--- src/rtl/key_coalescing_matcher.sv ---
// key_coalescing_matcher: FIFO of keyed entries where an arriving key that is already resident merges into that entry.
module key_coalescing_matcher #(
  parameter int DEPTH  = 8,
  parameter int KWIDTH = 16,
  parameter int DWIDTH = 16,
  parameter int CWIDTH = 3,
  parameter int MODE   = 0
) (
  input  logic                       clk,
  input  logic                       rst,
  input  logic                       in_enque_en,
  output logic                       in_valid,
  input  logic [KWIDTH-1:0]          in_key,
  input  logic [DWIDTH-1:0]          in_data,
  input  logic                       out_deque_en,
  output logic                       out_valid,
  output logic [KWIDTH-1:0]          out_key,
  output logic [DWIDTH-1:0]          out_data,
  output logic [CWIDTH-1:0]          out_count,
  output logic [$clog2(DEPTH):0]     occupancy,
  output logic                       merge_pulse
);
  localparam int aw = $clog2(DEPTH);
  localparam logic [aw:0] full = (aw+1)'(DEPTH);
  logic [KWIDTH-1:0] key_q [DEPTH];
  logic [DWIDTH-1:0] data_q [DEPTH];
  logic [CWIDTH-1:0] cnt_q [DEPTH];
  logic [DEPTH-1:0]  vld_q;
  logic [aw-1:0]     head, tail, hit_idx;
  logic [aw:0]       occ;
  logic [DEPTH-1:0]  hit;
  logic              hit_any, accept, pop, alloc;
  logic [DWIDTH:0]   sum;
  logic [DWIDTH-1:0] merged, old_data;
  logic [CWIDTH-1:0] cnt_inc;
  assign occupancy = occ;
  assign in_valid  = occ != full;
  assign out_valid = vld_q[head];
  assign out_key   = out_valid ? key_q[head] : '0;
  assign out_data  = out_valid ? data_q[head] : '0;
  assign out_count = out_valid ? cnt_q[head] : '0;
  assign accept    = in_enque_en && in_valid;
  assign pop       = out_deque_en && out_valid;
  assign hit_any   = |hit;
  assign alloc     = accept && !hit_any;
  // an entry leaving this cycle cannot absorb the item, so it allocates fresh instead
  always_comb begin
    hit = '0;
    hit_idx = '0;
    for (int i = 0; i < DEPTH; i++) begin
      hit[i] = vld_q[i] && key_q[i] == in_key && !(pop && head == aw'(i));
      if (hit[i]) hit_idx = aw'(i);
    end
  end
  always_comb begin
    old_data = data_q[hit_idx];
    sum      = {1'b0, old_data} + {1'b0, in_data};
    merged   = MODE == 1 ? (sum[DWIDTH] ? '1 : sum[DWIDTH-1:0]) :
               MODE == 2 ? (old_data | in_data) : in_data;
    cnt_inc  = &cnt_q[hit_idx] ? cnt_q[hit_idx] : cnt_q[hit_idx] + 1'b1;
  end
  always_ff @(posedge clk or posedge rst) begin
    if (rst) begin
      for (int i = 0; i < DEPTH; i++) begin
        key_q[i]  <= '0;
        data_q[i] <= '0;
        cnt_q[i]  <= '0;
      end
      vld_q       <= '0;
      head        <= '0;
      tail        <= '0;
      occ         <= '0;
      merge_pulse <= 1'b0;
    end else begin
      merge_pulse <= accept && hit_any;
      if (pop) begin
        vld_q[head] <= 1'b0;
        head        <= head + 1'b1;
      end
      if (accept && hit_any) begin
        data_q[hit_idx] <= merged;
        cnt_q[hit_idx]  <= cnt_inc;
      end
      if (alloc) begin
        key_q[tail]  <= in_key;
        data_q[tail] <= in_data;
        cnt_q[tail]  <= CWIDTH'(1);
        vld_q[tail]  <= 1'b1;
        tail         <= tail + 1'b1;
      end
      occ <= occ + {{aw{1'b0}}, alloc} - {{aw{1'b0}}, pop};
    end
  end
endmodule

--- config.mk ---
export PLATFORM = ihp-sg13g2
export DESIGN_NAME = key_coalescing_matcher
export DESIGN_NICKNAME = d
export VERILOG_FILES = /design/src/rtl/key_coalescing_matcher.sv
export SDC_FILE = /design/constraint.sdc
export NUM_CORES = 1
export LEC_CHECK = 0
export ABC_CLOCK_PERIOD_IN_PS = 6300
export BUFFER_PORTS_ARGS = -buffer_cell sg13g2_buf_2
export CAP_MARGIN = 40
export CORE_MARGIN = 20
export CORE_UTILIZATION = 43
export DETAILED_ROUTE_END_ITERATION = 8
export PLACE_DENSITY = 0.73
export SYNTH_ARGS = -nofsm -noshare
export SYNTH_HDL_FRONTEND = slang
export SYNTH_SLANG_ARGS = --single-unit
--- constraint.sdc ---
create_clock -name clk -period 6.3 [get_ports clk]
set_input_delay 1.26 -clock clk [delete_from_list [all_inputs] [get_ports clk]]
set_output_delay 1.26 -clock clk [all_outputs]
set_load 0.03 [all_outputs]
Word level (Yosys, flattened, before mapping)
Cells that the tools add are included.
{"block": "totals", "out_inout_bits": 42, "ff_bits": 299}
{"block": "op_classes", "add_sub_neg": 5, "n_eq_ne": 16, "n_reduce_logical": 44, "muxes": 47, "bitwise": 9, "n_lt_le_gt_ge": 9}
{"operator": "$bwmux W128", "n": 3}
{"operator": "$mux W128", "n": 2}
{"operator": "$eq A16 B16 Y1", "n": 8}
{"operator": "$mux W16", "n": 8}
{"operator": "$bmux W16 S3", "n": 2}
{"operator": "$demux W16 S3", "n": 2}
{"operator": "$mux W24", "n": 2}
{"operator": "$mux W3", "n": 14}
{"operator": "$logic_and A1 B1 Y1", "n": 32}
{"operator": "$bwmux W24", "n": 1}
{"operator": "$bmux W3 S3", "n": 2}
{"operator": "$demux W3 S3", "n": 2}
{"operator": "$and A16 B16 Y16", "n": 1}
{"operator": "$mux W8", "n": 2}
{"operator": "$not A16 Y16", "n": 1}
{"operator": "$or A8 B8 Y8", "n": 2}
{"operator": "$eq A3 B3 Y1 const B", "n": 4}
{"operator": "$ge A4 B4 Y1 const B", "n": 3}
{"operator": "$not A3 Y4", "n": 3}
{"operator": "$add A3 B1 Y3 const B", "n": 3}
{"operator": "$logic_not A1 Y1", "n": 9}
{"operator": "$and A8 B8 Y8", "n": 1}
{"operator": "$lt A3 B4 Y1 const B", "n": 2}
{"operator": "$lt A4 B1 Y1 const B", "n": 2}
{"operator": "13 further kinds", "n": 19}

Longest topological paths before layout
Gate-level depths: netlist of run 1.
{"block": "logic_depth", "depth_word": 23, "mapped_depth": 17}

Least setup slack after synthesis of run 1
Ideal clock, no wire load.
{"block": "synth_timing", "path_kind": "input port to flip-flop", "startpoint": "input in_key[6]", "endpoint": "register data_q[49] in the netlist's numbering", "slack_ns": 3.319, "required_ns": 6.178, "arrival_ns": 2.859, "n_path_buf": 6, "cell_stages": 15, "setup_time_ns": 0.122, "cell_sequence": "buf_8 > xor2_1 > nor4_2 > and3_1 > buf_2 > and2_1 > o21ai_1 > o21ai_1 > buf_8 > or2_1 > buf_4 > and2_1 > buf_4 > buf_8 > mux2_1"}
{"block": "synth_between", "elab_chain_cells": 19, "elab_cells_between_ends": 45, "classes_between": "order compare: 2; eq/ne: 8; mux: 13; bitwise: 1; reduce/logical: 21"}
{"element": "from (decl)", "line_no": "13", "rtl": "input logic [KWIDTH-1:0] in_key,"}
{"element": "$eq A16 B16 Y1", "line_no": "51", "rtl": "hit[i] = vld_q[i] && key_q[i] == in_key && !(pop && head == aw'(i));"}
{"element": "$logic_and A1 B1 Y1 (2 in a row)", "line_no": "51"}
{"element": "$mux W1", "line_no": "52", "rtl": "if (hit[i]) hit_idx = aw'(i);"}
{"element": "$mux W3 (6 in a row)", "line_no": "52"}
{"element": "$not A3 Y4 (not written as such)", "line_no": "81", "rtl": "data_q[hit_idx] <= merged;"}
{"element": "$ge A4 B4 Y1 (not written as such) / $lt A4 B1 Y1 (equally long branches)", "line_no": "81"}
{"element": "$logic_and A1 B1 Y1 (not written as such)", "line_no": "81"}
{"element": "$mux W16 (not written as such)", "line_no": "81"}
{"element": "$demux W16 S3", "line_no": "81"}
{"element": "$bwmux W128", "line_no": "81"}
{"element": "$mux W128", "line_no": "80", "rtl": "if (accept && hit_any) begin"}
{"element": "$bwmux W128", "line_no": "86", "rtl": "data_q[tail] <= in_data;"}
{"element": "$mux W128 (*)", "line_no": "84", "rtl": "if (alloc) begin"}
{"element": "to (signal, indexed assignment)", "line_no": "81"}
{"element": "to (signal, indexed assignment)", "line_no": "86"}
{"element": "to (decl)", "line_no": "26", "rtl": "logic [DWIDTH-1:0] data_q [DEPTH];"}
Every way passes the cells marked *; elsewhere a longest branch is shown, timed or not.
A chain may end at the register's enable or synchronous reset.

Worst setup path after layout of run 1
{"block": "layout_timing", "startpoint": "input in_key[7]", "endpoint": "register data_q[31] in the netlist's numbering"}
Same word-level chain as after synthesis.

==> results of run 1 <==
worst register-to-register path: stages, from the launching register on:
cell and delay [ns]:
sg13g2_dfrbpq_1 0.25, sg13g2_buf_1 0.15, sg13g2_nand2_1 0.09, sg13g2_o21ai_1 0.30
sg13g2_nor4_2 0.16, sg13g2_a221oi_1 0.22, sg13g2_and3_1 0.17, sg13g2_and3_2 0.18
sg13g2_buf_1 0.21, sg13g2_nand4_1 0.54, sg13g2_nand2_1 0.20, sg13g2_buf_1 0.28
sg13g2_buf_1 0.32, sg13g2_mux2_1 0.24
cell usage in the layout (no fill, tap or decap), drive strengths merged, types with 9 or more instances in the layout:
| cell | count |
|---|---|
| nand2b | 13 |
| inv | 18 |
| or2 | 9 |
| mux2 | 266 |
| nand4 | 33 |
| nand3 | 24 |
| and2 | 15 |
| nor2 | 63 |
| nor4 | 31 |
| nor2b | 35 |
| and3 | 15 |
| o21ai | 40 |
| a21oi | 45 |
| xnor2 | 90 |
| xor2 | 55 |
| nand2 | 51 |
| mux4 | 70 |
| nor3 | 15 |
| a22oi | 15 |
| buf | 286 |
| dfrbpq | 299 |
worst min path at each step:
| stage | startpoint | to | slack (ns) | cells past startpoint |
|---|---|---|---|---|
| after detailed placement | occupancy[3]$_DFF_PP0_ | occupancy[3]$_DFF_PP0_ | 0.29 | 1 |
| after CTS | occupancy[3]$_DFF_PP0_ | occupancy[3]$_DFF_PP0_ | 0.30 | 1 |
| after floorplan | cnt_q[4]$_DFF_PP0_ | cnt_q[4]$_DFF_PP0_ | 0.27 | 2 |
| final | occupancy[3]$_DFF_PP0_ | occupancy[3]$_DFF_PP0_ | 0.30 | 1 |
| after global placement | occupancy[3]$_DFF_PP0_ | occupancy[3]$_DFF_PP0_ | 0.28 | 1 |
| after global routing | occupancy[3]$_DFF_PP0_ | occupancy[3]$_DFF_PP0_ | 0.32 | 1 |
where the power goes:
group	internal [mW]	total [mW]	switching, mW
combinational	1.57	3.05	1.47
clock	1.05	1.62	0.567
sequential	3.80	4.25	0.446
total	6.42	8.91	2.49
layout make-up:
type / count / area (µm²) / share of cell area
repair buffers: 236 / 1850 / 0.0572
multi-input cells: 908 / 13700 / 0.424
flip-flops and latches: 299 / 14600 / 0.452
clock buffers: 50 / 2070 / 0.0640
inverters: 18 / 99.8 / 0.00308
through the flow:
stage	util	setup WS, ns	total power [mW]
finish	0.467	2.03	8.91
floorplan	-	2.28	6.51
CTS	0.467	2.09	8.93
global placement	0.437	1.81	7.26
detailed placement	0.437	1.78	7.31
global route	0.467	1.87	9.28
routing by layer:
layer | vias up | GRT usage | wire (µm)
Metal1 | 5453 | - | -
Metal2 | 5449 | 0.201 | 30200
Metal3 | 376 | 0.142 | 28700
Metal4 | 5 | 0.00301 | 2740
Metal5 | - | 0 | 45
flip-flops by register name, summed over array words and instances, names as in the netlist:
register	cells
cnt_q	24
key_q	128
head	3
occupancy	4
data_q	128
vld_q	8
tail	3
merge_pulse	1
cells by family after synthesis:
family | after synthesis | share of synthesized area
DFF | 299 | 0.481
buffers and inverters | 178 | 0.0692
muxes | 336 | 0.246
xor gates and xnor gates | 145 | 0.0691
AOI/OAI and AO/OA | 111 | 0.0355
and+or+nand+nor | 316 | 0.0998
==> implementation parameters, run 1 <==
Parameter                              Value

Critical path
  Worst path bufs/invs    6
  Critical path cell sequence    buf_2 -> buf_1 -> buf_1 -> xor2_1 -> nor4_1 -> and3_1 -> a22oi_1 -> and3_1 -> and3_2 -> buf_1 -> nand4_1 -> nand2_1 -> buf_1 -> buf_1 -> mux2_1
  Register-to-register setup slack    2.87 ns
  Stages on the worst setup path    15
  Required time of the critical path    6.49 ns
  Depth of the worst register-to-register path    13
  Setup Crit Path Kind    in2reg
  Slowest stage delay, CP    0.54 ns
  Cell repeated most along the worst path    sg13g2_buf_1
  Crit-path leading delay family    simple AND/OR/NAND/NOR gates
  Maximum fanout count along the critical path    8
  Launch instance of the worst register-to-register path    head[1]$_DFFE_PP0P_
  End point of the critical path    data_q[31]$_DFF_PP0_
  Cell type of the slowest stage on the worst timing path    sg13g2_nand4_1
  Destination of the worst register-to-register timing path    data_q[31]$_DFF_PP0_
  Timing startpoint of the critical path    in_key[7]
  Kind of end point of the critical path    flip-flop
  Arrival time reported for the critical path endpoint    4.46 ns
  Launching element type of the critical path    input port

Final layout
  Fraction of layout cells with a size suffix above 1    0.0993
  Layout area overhead    6.29%
  Layout filler cell count    3777
  Area of all placed cells without fillers    32400 µm²
  Diode insertion count for antenna repair    0
  Nets    1546
  Final cell count without fillers    1511

STA
  Maximum clock frequency    234 MHz
  Worst Hold Slack    0.299 ns
  Post-layout min period    4.27 ns
  Worst slew margin relative to its limit    0.770
  Number of setup violations in the final report    0
  Final TNS setup    0 ns
  Final worst clock skew    0.0158 ns
  Fin crit share    0.678
  Unrepaired setup endpoints after global routing    false
  Tightest Pin Transition    0.576 ns
  Fin. Hold Viols    0
  Number of max-fanout violations in the final report    0
  Slew Limit Fails    0

Logic synthesis
  Post-synth top cells    sg13g2_dfrbpq_1, sg13g2_mux2_1, sg13g2_xnor2_1
  Most used flip-flop cell after synthesis    sg13g2_dfrbpq_1
  Synth warn    1
  Largest cells by area after synthesis    sg13g2_dfrbpq_1, sg13g2_mux2_1, sg13g2_mux4_1
  Cell with the most instances after synthesis    sg13g2_dfrbpq_1
  Post-synthesis instance area    30500 µm²
  Net Count, Synth    1421
  Number of different library cells in the post-synthesis netlist    35
  Area leader, netlist    sg13g2_dfrbpq_1
  Synthesized instance count    1385
  Avg Cell Area, Syn    22.0 µm²
  Area share of the leading cell type in the synthesized netlist    0.481
  Number of synthesized register bits    299
  Part of the Yosys area used for sequential elements    0.481

Floorplan
  Core outline area    69400 µm²
  Initial Utilization    0.439
  Core Rows    69
  Die width    306 µm
  Total I/O pin count    78
  Full die area    93800 µm²
  TAP cells    0
  Die Span Y    306 µm

Clocking
  CTS Root Buffer Type    sg13g2_buf_8
  Number of buffers inserted for hold repair after clock tree synthesis    0
  CTS clk-pin slew, worst paths    0.03 ns
  Insertion delay to the later sink of the worst-skew pair    0.32 ns
  Clock buffer depth    3
  CTS H-tree depth    3
  CTS tree    done
  Post CTS Setup Buffer Count    0
  Count of instances resized after the clock tree is built    0
  TritonCTS buffer count    47
  Sinks on the clock net    299

Placement
  Placed cell count    1461
  Post-detailed-placement half-perimeter wirelength    47600 µm
  # port buffers    77
  Final weighted congestion in routability-driven placement    0.570
  Cell area reported after detailed placement    30300 µm²

Route
  Drt via density    7.47
  WL/cell    40.8 µm
  DRC violation count after routing    0
  Number of antenna-violating nets in the routed design    0
  Number of DRC markers in iteration 0    705
  Number of iterations in the first detailed-routing pass    5
  Aggregate routed wire length    61600 µm
  Via count    11300

Global routing
  Maximum number of pins on one net before global-route repair    9
  Via count of the first global-routing pass    11800
  Initial antenna violation count    0
  Overall global routing resource usage    0.0850
  Congestion Overflow GR    0
  Wire length of the first global-routing pass    91700 µm

Min path
  Hold Crit Class    reg2reg

Power and ir drop
  Worst IR Drop VDD    2.91 mV
  Pwr dens    275 nW/µm²
  Leakage power    2550 nW

Run
  MaxCap Viol Count    0

Run status
  Status    finished, final reports clean
Power figures use the tool's default switching activity.
==> run 2, diff against run 1 <==
--- a/config.mk
+++ b/config.mk
@@ -5,7 +5,8 @@
 export SDC_FILE = /design/constraint.sdc
 export NUM_CORES = 1
 export LEC_CHECK = 0
-export ABC_CLOCK_PERIOD_IN_PS = 6300
+export ABC_AREA = 1
+export ABC_CLOCK_PERIOD_IN_PS = 3580
 export BUFFER_PORTS_ARGS = -buffer_cell sg13g2_buf_2
 export CAP_MARGIN = 40
 export CORE_MARGIN = 20
==> constraint.sdc (replaced) <==
create_clock -name clk -period 3.58 [get_ports clk]
set_input_delay 0.716 -clock clk [delete_from_list [all_inputs] [get_ports clk]]
set_output_delay 0.716 -clock clk [all_outputs]
set_load 0.03 [all_outputs]
==> run 2 against run 1 <==
  * Non-clock buffer count increased by 36
  * Setup slack got worse by 1.8 ns
  * Die area decreased by 6.7%
  * Worst hold slack improved by 0.0019 ns
  * Core utilization increased by 1.9 points
  * First-iteration DRC count increased by 28%
  * Final cell count increased by 17%
  * Clock skew decreased by 0.0046 ns
  * Global-route usage increased by 0.72 points
  * Critical path type is now reg2reg
  * Largest power group unchanged
  * Highest routed layer unchanged
==> implementation parameters, run 2 <==
Parameter                              Value

Floorplan
  Core outline area    63700 µm²
  Die width    296 µm
  Initial Utilization    0.441
  Full die area    87500 µm²
  Total I/O pin count    78
  TAP cells    0
  Core Rows    66
  Die Span Y    296 µm

Critical path
  Worst path bufs/invs    3
  End point of the critical path    data_q[9]$_DFF_PP0_
  Maximum fanout count along the critical path    8
  Required time of the critical path    3.77 ns
  Launch instance of the worst register-to-register path    head[0]$_DFFE_PP0P_
  Slowest stage delay, CP    0.36 ns
  Setup Crit Path Kind    reg2reg
  Arrival time reported for the critical path endpoint    3.56 ns
  Depth of the worst register-to-register path    20
  Critical path cell sequence    nand2_1 -> nor2_2 -> nor2_2 -> nand2_2 -> nand3_1 -> nor2_2 -> nand2_2 -> nand2_2 -> nor2_2 -> nor2_2 -> inv_2 -> nor2_2 -> nand2_2 -> inv_2 -> nand3_1 -> nor2b_2 -> nand2_1 -> nand2_2 -> buf_2 -> mux2_1
  Crit-path leading delay family    simple AND/OR/NAND/NOR gates
  Kind of end point of the critical path    flip-flop
  Stages on the worst setup path    20
  Timing startpoint of the critical path    head[0]$_DFFE_PP0P_
  Launching element type of the critical path    flip-flop
  Cell repeated most along the worst path    sg13g2_nor2_2
  Cell type of the slowest stage on the worst timing path    sg13g2_nand2_1
  Destination of the worst register-to-register timing path    data_q[9]$_DFF_PP0_
  Register-to-register setup slack    0.20 ns

Logic synthesis
  Largest cells by area after synthesis    sg13g2_dfrbpq_1, sg13g2_mux2_1, sg13g2_nand2_1
  Dominant combinational cell family by area after synthesis    simple AND/OR/NAND/NOR gates
  Net Count, Synth    1623
  Most used flip-flop cell after synthesis    sg13g2_dfrbpq_1
  Area share of the leading cell type in the synthesized netlist    0.521
  Number of synthesized register bits    299
  Xor/xnor share of the synthesized area    0.0604
  Area leader, netlist    sg13g2_dfrbpq_1
  Number of different library cells in the post-synthesis netlist    31
  Post-synth top cells    sg13g2_dfrbpq_1, sg13g2_nand2_1, sg13g2_o21ai_1
  Multiplexer share of the synthesized area    0.0781
  Share of the synthesized area in compound gates (AO/OA/AOI/OAI)    0.135
  Avg Cell Area, Syn    17.7 µm²
  Synthesized instance count    1587
  Post-synthesis instance area    28100 µm²
  Simple-Gate Fraction of Synth Area    0.139
  Part of the Yosys area used for sequential elements    0.521
  Synth warn    1
  Cell with the most instances after synthesis    sg13g2_dfrbpq_1

Route
  Length of routed Metal3 wiring    29000 µm
  Wire length on Metal2    30300 µm
  Number of antenna-violating nets in the routed design    0
  Number of DRC markers in iteration 0    901
  DRC violation count after routing    0
  DR WL Metal4    3370 µm
  Via count    12900
  Drt via density    7.24
  Aggregate routed wire length    62900 µm
  Number of iterations in the first detailed-routing pass    4
  WL/cell    35.4 µm

STA
  Maximum clock frequency    296 MHz
  Post-layout min period    3.38 ns
  Slew Limit Fails    0
  Number of setup violations in the final report    0
  Fin. Hold Viols    0
  Fin crit share    0.943
  Number of max-fanout violations in the final report    0
  Final worst clock skew    0.0112 ns
  Final TNS setup    0 ns
  Worst slew margin relative to its limit    0.833
  Unrepaired setup endpoints after global routing    true
  Tightest Pin Transition    0.418 ns
  Worst Hold Slack    0.301 ns

Global routing
  Initial antenna violation count    0
  Via count of the first global-routing pass    12900
  Overall global routing resource usage    0.0922
  Wire length of the first global-routing pass    95200 µm
  Congestion Overflow GR    0
  Maximum number of pins on one net before global-route repair    9

Clocking
  CTS clk-pin slew, worst paths    0.03 ns
  Post CTS Setup Buffer Count    0
  Sinks on the clock net    299
  CTS tree    done
  Number of buffers inserted for hold repair after clock tree synthesis    0
  TritonCTS buffer count    47
  CTS H-tree depth    3
  Clock buffer depth    3
  Count of instances resized after the clock tree is built    0
  Insertion delay to the later sink of the worst-skew pair    0.31 ns
  CTS Root Buffer Type    sg13g2_buf_8

Placement
  Post-detailed-placement half-perimeter wirelength    48200 µm
  Placed cell count    1724
  Final weighted congestion in routability-driven placement    0.578
  # port buffers    77

Final layout
  Final cell count without fillers    1774
  Most frequent cells in the layout    sg13g2_dfrbpq_1, sg13g2_nand2_1, sg13g2_buf_1
  Layout area overhead    10.1%
  Most common cell after layout, fill and taps aside    sg13g2_dfrbpq_1
  Nets    1809
  Post-layout utilization of the core    0.486
  Diode insertion count for antenna repair    0
  Fraction of layout cells with a size suffix above 1    0.0998
  Largest registers    data_q (128), key_q (128), cnt_q (24)

Power and ir drop
  Pwr dens    468 nW/µm²
  Net Sw Power    4.37 mW
  Relative contribution of combinational cells to total power    0.296
  Internal power    10.1 mW
  Sequential power share    0.509
  Clock power frac    0.195
  Worst IR Drop VDD    6.49 mV
  Share of total power consumed by net switching    0.302
  Leakage power    2250 nW
  Final Power    14.5 mW

Run status
  Status    finished, final reports clean

Min path
  Hold Crit Class    reg2reg
  Hold Crit Start    tail[0]$_DFFE_PP0P_

Run
  MaxCap Viol Count    0
## run 2: cell types whose count changed in the layout (fill, tap and decap cells not counted), sizes merged, moves of 36 or more
| cell | delta |
|---|---|
| inv | +64 |
| a221oi | +84 |
| nand2 | +231 |
| mux2 | -145 |
| mux4 | -70 |
| buf | +36 |
| o21ai | +117 |
| a22oi | +49 |
| nand3 | +36 |
## run 2: final cells by class
cell class              count  area [µm²]
fillers                  3546       32800
multi-input cells        1071       11600
repair buffers            272        2150
clock buffers              50        2070
flip-flops and latches    299       14600
inverters                  82         475
## run 2: how the worst min path moves through the flow
stage / endpoint / slack [ns] / depth (start not counted)
final: tail[0]$_DFFE_PP0P_ / 0.30 / 1
after global routing: key_q[38]$_DFFE_PP0P_ / 0.32 / 2
after CTS: data_q[68]$_DFF_PP0_ / 0.31 / 2
after detailed placement: data_q[68]$_DFF_PP0_ / 0.30 / 2
after global placement: key_q[61]$_DFFE_PP0P_ / 0.29 / 2
after floorplan: key_q[61]$_DFFE_PP0P_ / 0.28 / 2
## run 2: cell families after synthesis
group           Yosys count
simple gates            487
buf+inv                 217
xor+xnor                117
flops                   299
mux                     121
compound gates          346
## run 2: power by group through the flow
stage          clock network, mW  logic, mW  registers, mW
2_1_floorplan                  0       3.00           7.15
3_3_place_gp                   0       4.14           7.36
3_5_place_dp                   0       4.23           7.40
4_1_cts                     2.83       4.26           7.37
5_1_grt                     2.94       4.66           7.49
6_report                    2.83       4.29           7.38
## run 2: routing by layer
layer   GRT usage  up-vias  share of wire
Metal1          -     6092              -
Metal2      0.220     6250           0.48
Metal3      0.151      491           0.46
Metal4    0.00428       18          0.054
Metal5   0.000622        -         0.0032
## run 2: per-stage QoR
| stage | area, µm² | setup slack [ns] |
|---|---|---|
| finish | 31000 | 0.203 |
| global route | 31000 | -0.0653 |
| CTS | 31000 | 0.173 |
| detailed placement | 28900 | 0.162 |
| global placement | 28900 | 0.239 |
| floorplan | 28100 | 0.109 |
